<file path="config.mk">
export PLATFORM = ihp-sg13g2
export DESIGN_NAME = pc_sequencer
export DESIGN_NICKNAME = d
export VERILOG_FILES = /design/src/rtl/pc_seq_pkg.sv /design/src/rtl/pc_ret_stack.sv /design/src/rtl/pc_sequencer.sv
export SDC_FILE = /design/constraint.sdc
export NUM_CORES = 1
export LEC_CHECK = 0
export BUFFER_PORTS_ARGS = -buffer_cell sg13g2_buf_1
export CAP_MARGIN = 5
export CORE_AREA = 18 18 81 84
export CTS_BUF_LIST = sg13g2_buf_8
export CTS_CLUSTER_SIZE = 7
export DETAILED_ROUTE_END_ITERATION = 8
export DIE_AREA = 0 0 99 102
export MAX_ROUTING_LAYER = Metal4
export PLACE_DENSITY = 0.76
export SETUP_SLACK_MARGIN = 0.1
export SLEW_MARGIN = 20
export SYNTH_ARGS = -nofsm -noshare
export SYNTH_HDL_FRONTEND = slang
export SYNTH_SLANG_ARGS = --single-unit
</file>
<file path="constraint.sdc">
create_clock -name clk -period 1 [get_ports clk]
set_input_delay 0.05 -clock clk [delete_from_list [all_inputs] [get_ports clk]]
set_output_delay 0.05 -clock clk [all_outputs]
set_load 0.02 [all_outputs]
</file>
<file path="src/rtl/pc_seq_pkg.sv">
// Shared constants and enums for the next-PC sequencer and its optional return stack.
package pc_seq_pkg;

    localparam int unsigned DEF_PC_W      = 5;
    localparam int unsigned DEF_RESET_PC  = 0;
    localparam int unsigned DEF_RAS_DEPTH = 4;

    typedef enum logic [1:0] {
        BOOT,
        RUN,
        STALL,
        HALT
    } pcseq_state_t;

    typedef enum logic [2:0] {
        SRC_HOLD,
        SRC_SEQ,
        SRC_JMP,
        SRC_BR,
        SRC_PEND,
        SRC_RAS
    } pcseq_src_t;

endpackage

</file>
<file path="src/rtl/pc_ret_stack.sv">
// Circular return-address stack; a push when full overwrites the oldest entry.
module pc_ret_stack
    import pc_seq_pkg::*;
#(
    parameter int unsigned PC_W  = DEF_PC_W,
    parameter int unsigned DEPTH = DEF_RAS_DEPTH
) (
    input  logic            clk,
    input  logic            rst_n,
    input  logic            push,
    input  logic            pop,
    input  logic [PC_W-1:0] push_data,
    output logic [PC_W-1:0] top,
    output logic            empty,
    output logic            full
);

    localparam int unsigned PtrW = (DEPTH > 1) ? $clog2(DEPTH) : 1;
    localparam int unsigned CntW = $clog2(DEPTH + 1);
    localparam logic [PtrW-1:0] LastIdx = PtrW'(DEPTH - 1);
    localparam logic [CntW-1:0] FullCnt = CntW'(DEPTH);

    logic [PC_W-1:0] mem_q [DEPTH];
    logic [PtrW-1:0] sp_q;
    logic [PtrW-1:0] sp_inc;
    logic [PtrW-1:0] top_idx;
    logic [CntW-1:0] cnt_q;
    logic            do_pop;

    // sp_q is the next free slot; the top of stack sits one below it.
    assign top_idx = (sp_q == '0) ? LastIdx : sp_q - PtrW'(1);
    assign sp_inc  = (sp_q == LastIdx) ? '0 : sp_q + PtrW'(1);
    assign top     = mem_q[top_idx];
    assign empty   = (cnt_q == '0);
    assign full    = (cnt_q == FullCnt);
    assign do_pop  = pop & ~empty;

    always_ff @(posedge clk or negedge rst_n) begin
        if (!rst_n) begin
            sp_q  <= '0;
            cnt_q <= '0;
        end else if (push && !do_pop) begin
            sp_q  <= sp_inc;
            cnt_q <= full ? cnt_q : cnt_q + CntW'(1);
        end else if (do_pop && !push) begin
            sp_q  <= top_idx;
            cnt_q <= cnt_q - CntW'(1);
        end
    end

    // Simultaneous pop+push replaces the top entry in place.
    always_ff @(posedge clk) begin
        if (push && do_pop) begin
            mem_q[top_idx] <= push_data;
        end else if (push) begin
            mem_q[sp_q] <= push_data;
        end
    end

endmodule

</file>
<file path="src/rtl/pc_sequencer.sv">
// Next-PC controller: sequential / branch / jump selection with stall and halt handling.
// Optional return-address stack enabled by defining PCSEQ_RAS_EN.
module pc_sequencer
    import pc_seq_pkg::*;
#(
    parameter int unsigned PC_W     = DEF_PC_W,
    parameter int unsigned RESET_PC = DEF_RESET_PC
`ifdef PCSEQ_RAS_EN
    , parameter int unsigned RAS_DEPTH = DEF_RAS_DEPTH
`endif
) (
    input  logic            clk,
    input  logic            rst_n,
    input  logic            stall,
    input  logic            br_taken,
    input  logic [PC_W-1:0] br_target,
    input  logic            jmp,
    input  logic [PC_W-1:0] jmp_target,
    input  logic            halt,
    input  logic            resume,
`ifdef PCSEQ_RAS_EN
    input  logic            call,
    input  logic            ret,
    output logic            ras_empty,
    output logic            ras_full,
`endif
    output logic [PC_W-1:0] pc_next,
    output logic [PC_W-1:0] pc_val,
    output logic            fetch_valid,
    output logic            pc_wrap
);

    pcseq_state_t    state_q, state_d;
    pcseq_src_t      src;
    logic [PC_W-1:0] pc_q, pc_d, pc_inc;
    logic [PC_W-1:0] pend_q, pend_d;
    logic            pend_v_q, pend_v_d;
    logic            wrap_q, wrap_d;
    logic            jmp_any;
    logic            stalling;

`ifdef PCSEQ_RAS_EN
    logic [PC_W-1:0] ras_top;
    logic            ras_push, ras_pop, ret_hit;

    assign jmp_any = jmp | call;
    assign ret_hit = ret & ~ras_empty;

    pc_ret_stack #(
        .PC_W  (PC_W),
        .DEPTH (RAS_DEPTH)
    ) u_ras (
        .clk       (clk),
        .rst_n     (rst_n),
        .push      (ras_push),
        .pop       (ras_pop),
        .push_data (pc_inc),
        .top       (ras_top),
        .empty     (ras_empty),
        .full      (ras_full)
    );
`else
    assign jmp_any = jmp;
`endif

    assign pc_inc   = pc_q + PC_W'(1);
    assign stalling = ((state_q == RUN) || (state_q == STALL)) && stall && !halt;

    always_ff @(posedge clk or negedge rst_n) begin
        if (!rst_n) begin
            state_q  <= BOOT;
            pc_q     <= PC_W'(RESET_PC);
            pend_q   <= '0;
            pend_v_q <= 1'b0;
            wrap_q   <= 1'b0;
        end else begin
            state_q  <= state_d;
            pc_q     <= pc_d;
            pend_q   <= pend_d;
            pend_v_q <= pend_v_d;
            wrap_q   <= wrap_d;
        end
    end

    always_comb begin
        state_d = state_q;
        unique case (state_q)
            BOOT:      state_d = RUN;
            RUN,
            STALL: begin
                if (halt) begin
                    state_d = HALT;
                end else if (stall) begin
                    state_d = STALL;
                end else begin
                    state_d = RUN;
                end
            end
            HALT:      state_d = (resume && !halt) ? RUN : HALT;
            default:   state_d = BOOT;
        endcase
    end

    always_comb begin
        src         = SRC_HOLD;
        fetch_valid = (state_q == RUN);
`ifdef PCSEQ_RAS_EN
        ras_push    = 1'b0;
        ras_pop     = 1'b0;
`endif
        unique case (state_q)
            RUN: begin
                if (!halt && !stall) begin
                    if (jmp_any) begin
                        src = SRC_JMP;
`ifdef PCSEQ_RAS_EN
                        ras_push = call;
                        ras_pop  = call & ret_hit;
                    end else if (ret) begin
                        // An empty stack falls back to the sequential address.
                        ras_pop = ret_hit;
                        src     = ret_hit ? SRC_RAS : SRC_SEQ;
`endif
                    end else if (br_taken) begin
                        src = SRC_BR;
                    end else if (pend_v_q) begin
                        src = SRC_PEND;
                    end else begin
                        src = SRC_SEQ;
                    end
                end
            end
            STALL: begin
                // Leaving a stall resumes at the held PC unless a redirect is waiting.
                if (!halt && !stall) begin
                    if (jmp) begin
                        src = SRC_JMP;
                    end else if (br_taken) begin
                        src = SRC_BR;
                    end else if (pend_v_q) begin
                        src = SRC_PEND;
                    end
                end
            end
            HALT: begin
                if (resume && !halt) begin
                    src = SRC_SEQ;
                end
            end
            default: src = SRC_HOLD;
        endcase
    end

    always_comb begin
        pc_d = pc_q;
        unique case (src)
            SRC_HOLD: pc_d = pc_q;
            SRC_SEQ:  pc_d = pc_inc;
            SRC_JMP:  pc_d = jmp_target;
            SRC_BR:   pc_d = br_target;
            SRC_PEND: pc_d = pend_q;
`ifdef PCSEQ_RAS_EN
            SRC_RAS:  pc_d = ras_top;
`endif
            default:  pc_d = pc_q;
        endcase
    end

    always_comb begin
        pend_d   = pend_q;
        pend_v_d = pend_v_q;
        wrap_d   = wrap_q | ((src == SRC_SEQ) && (pc_q == '1));
        if (stalling) begin
            if (jmp) begin
                pend_d   = jmp_target;
                pend_v_d = 1'b1;
            end else if (br_taken) begin
                pend_d   = br_target;
                pend_v_d = 1'b1;
            end
        end else begin
            pend_v_d = 1'b0;
        end
    end

    assign pc_next = pc_d;
    assign pc_val  = pc_q;
    assign pc_wrap = wrap_q;

endmodule
</file>
==> impl_results.md, run 1 <==
- Final Wtd Congestion: 0.582
- Die height: 102 µm
- Layout area overhead: 47.8%
- Worst r2r src: state_q[0]
- RSZ-0062 raised after global routing: true
- Power Internal: 0.00156 W
- Vias: 1069
- CP Launch Type: register
- Rows: 17
- Core Area: 0.00401 mm²
- Maximum VDD drop: 7.68 mV
- Routed WL: 4010 µm
- Drt drc: 0
- Worst hold path stage count: 3
- Final Slew Violations: 0
- FF-to-FF End: pend_q[1]
- Crit Path Category: reg2reg
- Worst skew pair latency: 0.13 ns
- Port bufs: 28
- Clock slew at reported path FFs: 0.03 ns
- Final Cycle Share: 1.19
- Worst Skew: 0.000279 ns
- Beginning of the worst hold path: br_target[1]
- Worst hold slack: 0.172 ns
- Boundary Pins: 29
- Area after DPL: 0.00203 mm²
- ANT nets after route: 0
- Combinational share of power: 0.350
- Clock sink count: 14
- Final setup fails: 15
- Tap cells: 0
- Placed cells: 171
- First-pass GRT wire length: 6520 µm
- Crit path DAT: 1.20 ns
- Cell depth of the worst flop-to-flop path: 8
- Most frequent CP cell: buf_1
- Pin count of the biggest net entering global routing: 9
- Worst hold path class: in2reg
- Fillers: 217
- Outcome: complete, but fails checks
- Cells along the critical path: xor2_1 -> buf_1 -> buf_1 -> buf_1 -> nand3_1 -> nor2_2 -> buf_2 -> mux2_1
- Detail Placement HPWL: 3150 µm
- Max cap viols: 0
- Static leakage: 118 nW
- Slew @ Worst Pin: 0.249 ns
- Ratio of cells with drive above 1 in the final layout: 0.212
- Fin cells: 189
- Flip-flop and latch count after synthesis: 14
- Vias in the first global route: 1062
- # diodes: 0
- Final worst slack: -0.190 ns
- Setup TNS: -2.02 ns
- Number of buffers created by CTS: 3
- Hold Fails Final Rpt: 0
- FF/Latch Area: 689 µm²
- Sequential power share: 0.483
- Initial antenna violation count: 0
- Final instance area: 0.00236 mm²
- Gr usage total: 0.0795
- Failing checks: negative setup slack
- Crit path max-delay cell type: dfrbpq_2
- Final nets: 207
- Clock power frac: 0.167
- Worst reg-to-reg setup slack: -0.19 ns
- Most frequent cells in the layout: buf_1, buf_2, dfrbpq_1
- Critical path's largest stage delay: 0.20 ns
- CTS tree: done
- Slew margin rel.: 0.901
- P_sw: 0.000625 W
- Post-Synthesis Cells: 112
- Mapped Nets: 129
- Clock Tree Root: buf_8
- Min-Delay Endpoint: pc_val[1]
- Syn. warnings: 1
- Netlist Area Pre-Place: 0.00159 mm²
- DIE WIDTH: 99 µm
- Multi-input gate area: 938 µm²
- Worst EP required: 1.01 ns
- Starting Density: 0.397
- PD cells: 928 mW/mm²
- DRT iter0 DRCs: 116
- Count of different cell masters after synthesis: 23
- Switching part of the total: 0.286
- Post-synthesis sequential area ratio: 0.431
- FMAX: 840 MHz
- CP max FO: 4
- Total grt overflow: 0
- Syn avg cell area: 14.2 µm²
- Via-to-Cell Ratio: 5.66
- Drt first pass iters: 4
- Die ar.: 0.0101 mm²
- Setup crit end kind: register
- Htree depth: 1
- Max-fanout violation count: 0
- Min Tclk post-route: 1.19 ns
- Wire per inst: 21.2 µm
- Max Buffers Root-to-Sink: 2
- Most common cell after layout, fill and taps aside: buf_1
[layer usage]
layer	up-vias	global-route usage	wire, µm	share of wire
Metal1	556	-	-	-
Metal5	-	-	0	0
Metal4	0	0	116	0.029
Metal2	488	0.161	2330	0.58
Metal3	25	0.0780	1570	0.39
[what timing repair did]
| action | CTS | global route |
|---|---|---|
| hold buffers | 0 | 0 |
| endpoints found under the setup margin | 16 | 18 |
| setup buffers | 11 | 3 |
| gates resized for setup | 20 | 9 |
| pin swaps | 17 | 8 |
[power groups by stage]
stage / Clock (W) / Sequential (W) / Combinational (W)
floorplan: 0 / 0.00112 / 0.000300
finish: 0.000365 / 0.00106 / 0.000765
global route: 0.000400 / 0.00107 / 0.000839
global placement: 0 / 0.00105 / 0.000588
detailed placement: 0 / 0.00106 / 0.000614
CTS: 0.000366 / 0.00106 / 0.000741
[Yosys cell counts, drive strengths merged]
cell / number / area, µm²
and3: 3 / 38.1
inv: 8 / 43.5
nor4: 1 / 10.9
a21oi: 8 / 72.6
a21o: 2 / 25.4
mux2: 3 / 54.4
xor2: 1 / 14.5
a221oi: 3 / 43.5
and2: 3 / 27.2
nand2b: 2 / 18.1
nand2: 10 / 72.6
buf: 3 / 25.4
nor2: 15 / 112
nand3: 4 / 36.3
a22oi: 6 / 65.1
o21ai: 11 / 99.8
xnor2: 2 / 29.0
or2: 1 / 9.07
nor2b: 7 / 63.5
nor3: 5 / 45.4
dfrbpq: 14 / 686
[kinds of logic (layout without fill, tap and decap cells)]
kind of cell           after synthesis  in the layout  synth area share
XOR/XNOR                             3              3            0.0273
flip-flops                          14             14             0.431
multiplexers                         3              3            0.0342
AO/OA/AOI/OAI                       30             30             0.192
AND/OR/NAND/NOR                     51             51             0.272
buffers and inverters               11             88            0.0433
[cell type report]
cell class	count	share of cell area
Inverter	8	0.0193
Clock inverter	1	0.00231
Clock buffer	3	0.0300
Multi-Input combinational cell	87	0.398
Sequential cell	14	0.293
Timing Repair Buffer	76	0.257
[state kept, by name (all words and copies together), names as in the netlist]
name      flops
pend_v_q      1
pend_q        5
pc_wrap       1
pc_val        5
state_q       2
[worst max-delay path: cells and delay by family (launching register included)]
family	cells	cell delay (ns)
flops	1	0.20
buf+inv	4	0.36
simple gates	2	0.23
xor+xnor	1	0.14
mux	1	0.16
[worst max-delay path by stage]
stage | start | slack (ns) | cells after the start | to
6_report | state_q[0] | -0.19 | 8 | pend_q[1]
5_1_grt | state_q[1] | -0.27 | 7 | pc_next[2]
4_1_cts | state_q[0] | -0.19 | 7 | pc_next[4]
3_5_place_dp | state_q[1] | -0.09 | 8 | pc_next[2]
3_3_place_gp | state_q[1] | -0.06 | 8 | pc_next[2]
2_1_floorplan | state_q[1] | -0.12 | 6 | pc_val[4]
[per-stage QoR]
step / worst slack (ns) / total power (W) / utilization
finish: -0.190 / 0.00219 / 0.587
global route: -0.270 / 0.00231 / 0.587
CTS: -0.189 / 0.00216 / 0.573
detailed placement: -0.0910 / 0.00168 / 0.507
global placement: -0.0556 / 0.00164 / 0.507
floorplan: -0.124 / 0.00142 / -
Note: power is estimated with default switching activity, not from simulation.
==> run 2: changes to the inputs <==
Settings changed: ABC_AREA set to 1, PLACE_DENSITY 0.76 to 0.74.
Clock period 1 ns to 1.1 ns, I/O delays scaled along.
==> impl_results.md, run 2 <==
- Max cap viols: 0
- Post-synth top area share: 0.420
- Clock slew at reported path FFs: 0.03 ns
- FF-to-FF End: pc_val[3]
- Max-fanout violation count: 0
- Drt drc: 0
- Critical path's largest stage delay: 0.20 ns
- Min Tclk post-route: 1.19 ns
- Crit path max-delay cell type: dfrbpq_2
- Crit Path Category: reg2out
- Syn. warnings: 1
- FMAX: 839 MHz
- Port bufs: 28
- Worst path buffer plus inverter count: 3
- Routed Metal4 length: 182 µm
- Simple-gate area share of the yosys netlist: 0.401
- Most common cell in the netlist: nor2_1
- Maximum VDD drop: 8.46 mV
- Number of buffers created by CTS: 3
- Final Wtd Congestion: 0.583
- Final Slew Violations: 0
- Placed cells: 153
- Syn avg cell area: 13.7 µm²
- PD cells: 1110 mW/mm²
- Power Internal: 0.00170 W
- Most frequent cells in the layout: buf_1, nor2_1, nand2_2
- P_sw: 0.000736 W
- Slew margin rel.: 0.923
- Area contributors post-synth: dfrbpq_1, nor2_1, nand2_1, nor2b_1, nand4_1
- CTS tree: done
- Most common cell after layout, fill and taps aside: buf_1
- Post-synthesis xor/xnor area fraction: 0.0444
- Min-Delay Endpoint: pc_val[1]
- ANT nets after route: 0
- # diodes: 0
- Clock Tree Root: buf_8
- Vias in the first global route: 965
- Detail Placement HPWL: 2840 µm
- Wire per inst: 21.9 µm
- Netlist Area Pre-Place: 0.00163 mm²
- Synth Flop Type: dfrbpq_1
- Static leakage: 127 nW
- Pin count of the biggest net entering global routing: 9
- Layout area overhead: 34.4%
- CTS Hold Buffers Added: 0
- Switching part of the total: 0.302
- Total grt overflow: 0
- Setup crit end kind: primary output
- Fin cells: 166
- Clock sink count: 14
- Flip-flop and latch count after synthesis: 14
- Worst EP required: 1.04 ns
- Top post-synthesis cells by count: nor2_1, nand2_1, dfrbpq_1, nor2b_1
- Tap cells: 0
- Count of different cell masters after synthesis: 18
- Most frequent CP cell: buf_2
- Core Area: 0.00401 mm²
- Starting Density: 0.407
- Total power: 0.00243 W
- Post-synthesis sequential area ratio: 0.420
- Final core utilization: 0.548
- Hold Fails Final Rpt: 0
- Worst hold path class: in2reg
- Boundary Pins: 29
- Synth area leader: dfrbpq_1
- Die ar.: 0.0101 mm²
- Post-Synthesis Cells: 119
- RSZ-0062 raised after global routing: true
- Worst hold path stage count: 3
- Ratio of cells with drive above 1 in the final layout: 0.277
- DR top layer: Metal4
- Worst r2r src: state_q[1]
- Main combinational cell family by area after synthesis: simple AND/OR/NAND/NOR gates
- Outcome: complete, but fails checks
- Htree depth: 1
- Mapped Nets: 136
- DIE WIDTH: 99 µm
- DRT iter0 DRCs: 84
- CP max FO: 4
- Die height: 102 µm
- Initial antenna violation count: 0
- Drt first pass iters: 4
- Gr usage total: 0.0737
- Final setup fails: 9
- Worst skew pair latency: 0.13 ns
- Combinational share of power: 0.435
- Final worst slack: -0.0913 ns
- First-pass GRT wire length: 5900 µm
- CP Launch Type: register
- Slew @ Worst Pin: 0.193 ns
- Beginning of the worst hold path: jmp_target[1]
- Compound-Gate Fraction of Synth Area: 0.0611
- Routed WL: 3630 µm
- WL Metal2: 2090 µm
- Failing checks: negative setup slack
- Cell depth of the worst flop-to-flop path: 10
- WL Metal3: 1370 µm
- Worst reg-to-reg setup slack: -0.03 ns
- Via-to-Cell Ratio: 5.48
- Cells along the critical path: xnor2_1 -> buf_2 -> nor3_2 -> buf_2 -> nand4_1 -> nand2_1 -> nor2b_2 -> nand2_2 -> buf_8
- WP depth: 9
- Final Cycle Share: 1.08
- Sequential power share: 0.432
- CP top delay family: simple AND/OR/NAND/NOR gates
- Clock power frac: 0.133
- Final nets: 184
- Worst Skew: 0.000703 ns
- Vias: 909
- Crit path DAT: 1.14 ns
- Rows: 17
- Max Buffers Root-to-Sink: 2
- Multiplexer share of the synthesized area: 0.0333
[run 2: cell count changes after synthesis, sizes merged, moves of 6 or more]
cell / change
a22oi: -6
nand2: +13
nand4: +7
nor2: +7
[run 2: worst max-delay path by stage]
| stage | to | from | slack [ns] |
|---|---|---|---|
| global placement | pc_next[0] | state_q[0] | 0.04 |
| global route | pc_next[0] | state_q[1] | -0.19 |
| CTS | pc_next[2] | state_q[1] | -0.11 |
| floorplan | pc_val[0] | state_q[1] | 0.06 |
| detailed placement | pc_next[0] | state_q[0] | -0.03 |
| finish | pc_next[2] | state_q[1] | -0.09 |
[run 2: timing repair]
item / 4_1_cts / 5_1_grt
setup buffers: 8 / 1
gates resized for setup: 16 / 7
pin swaps: 8 / 5
setup endpoints to repair: 15 / 15
[run 2: layout make-up]
class	instances	area, µm²
multi-input combinational	94	943
inverter	10	59.9
fill	242	1810
sequential	14	689
clock inverter	1	5.44
clock buffer	3	70.8
timing repair buffer	44	426
[run 2: power by group through the flow]
stage	registers, W	clock network (W)	logic (W)
4_1_cts	0.00105	0.000334	0.00103
3_5_place_dp	0.00106	0	0.000765
3_3_place_gp	0.00105	0	0.000753
6_report	0.00105	0.000324	0.00106
2_1_floorplan	0.00108	0	0.000497
5_1_grt	0.00107	0.000348	0.00115
[run 2: per-stage QoR]
stage	cell area, µm²	setup slack [ns]	setup TNS, ns	hold WS, ns
6_report	2200	-0.0913	-0.446	0.168
3_3_place_gp	1920	0.0419	0	0.267
5_1_grt	2200	-0.187	-1.37	0.189
3_5_place_dp	1920	-0.0285	-0.0544	0.279
4_1_cts	2150	-0.113	-0.512	0.169
2_1_floorplan	1670	0.0618	0	0.152
[run 2: cells by family (layout without fill, tap and decap cells)]
| logic type | count (synthesis) | count (layout) |
|---|---|---|
| multiplexers | 3 | 3 |
| flip-flops | 14 | 14 |
| AND/OR/NAND/NOR | 75 | 75 |
| XOR/XNOR | 5 | 5 |
| AO/OA/AOI/OAI | 11 | 11 |
| buffers and inverters | 11 | 58 |
[run 2: worst reg2reg max path, stage delays in order, from the launching register on]
cell	delay (ns)
dfrbpq_2	0.20
xnor2_1	0.12
buf_2	0.10
nor3_2	0.12
buf_2	0.12
nand3_1	0.10
nand2_2	0.05
nor2_2	0.04
nand2_2	0.04
buf_1	0.07
buf_1	0.06
[run 2: routing by layer]
layer / up-vias / track usage
Metal1: 492 / -
Metal2: 390 / 0.147
Metal3: 27 / 0.0728
Metal4: 0 / 0.00188
Metal5: - / -
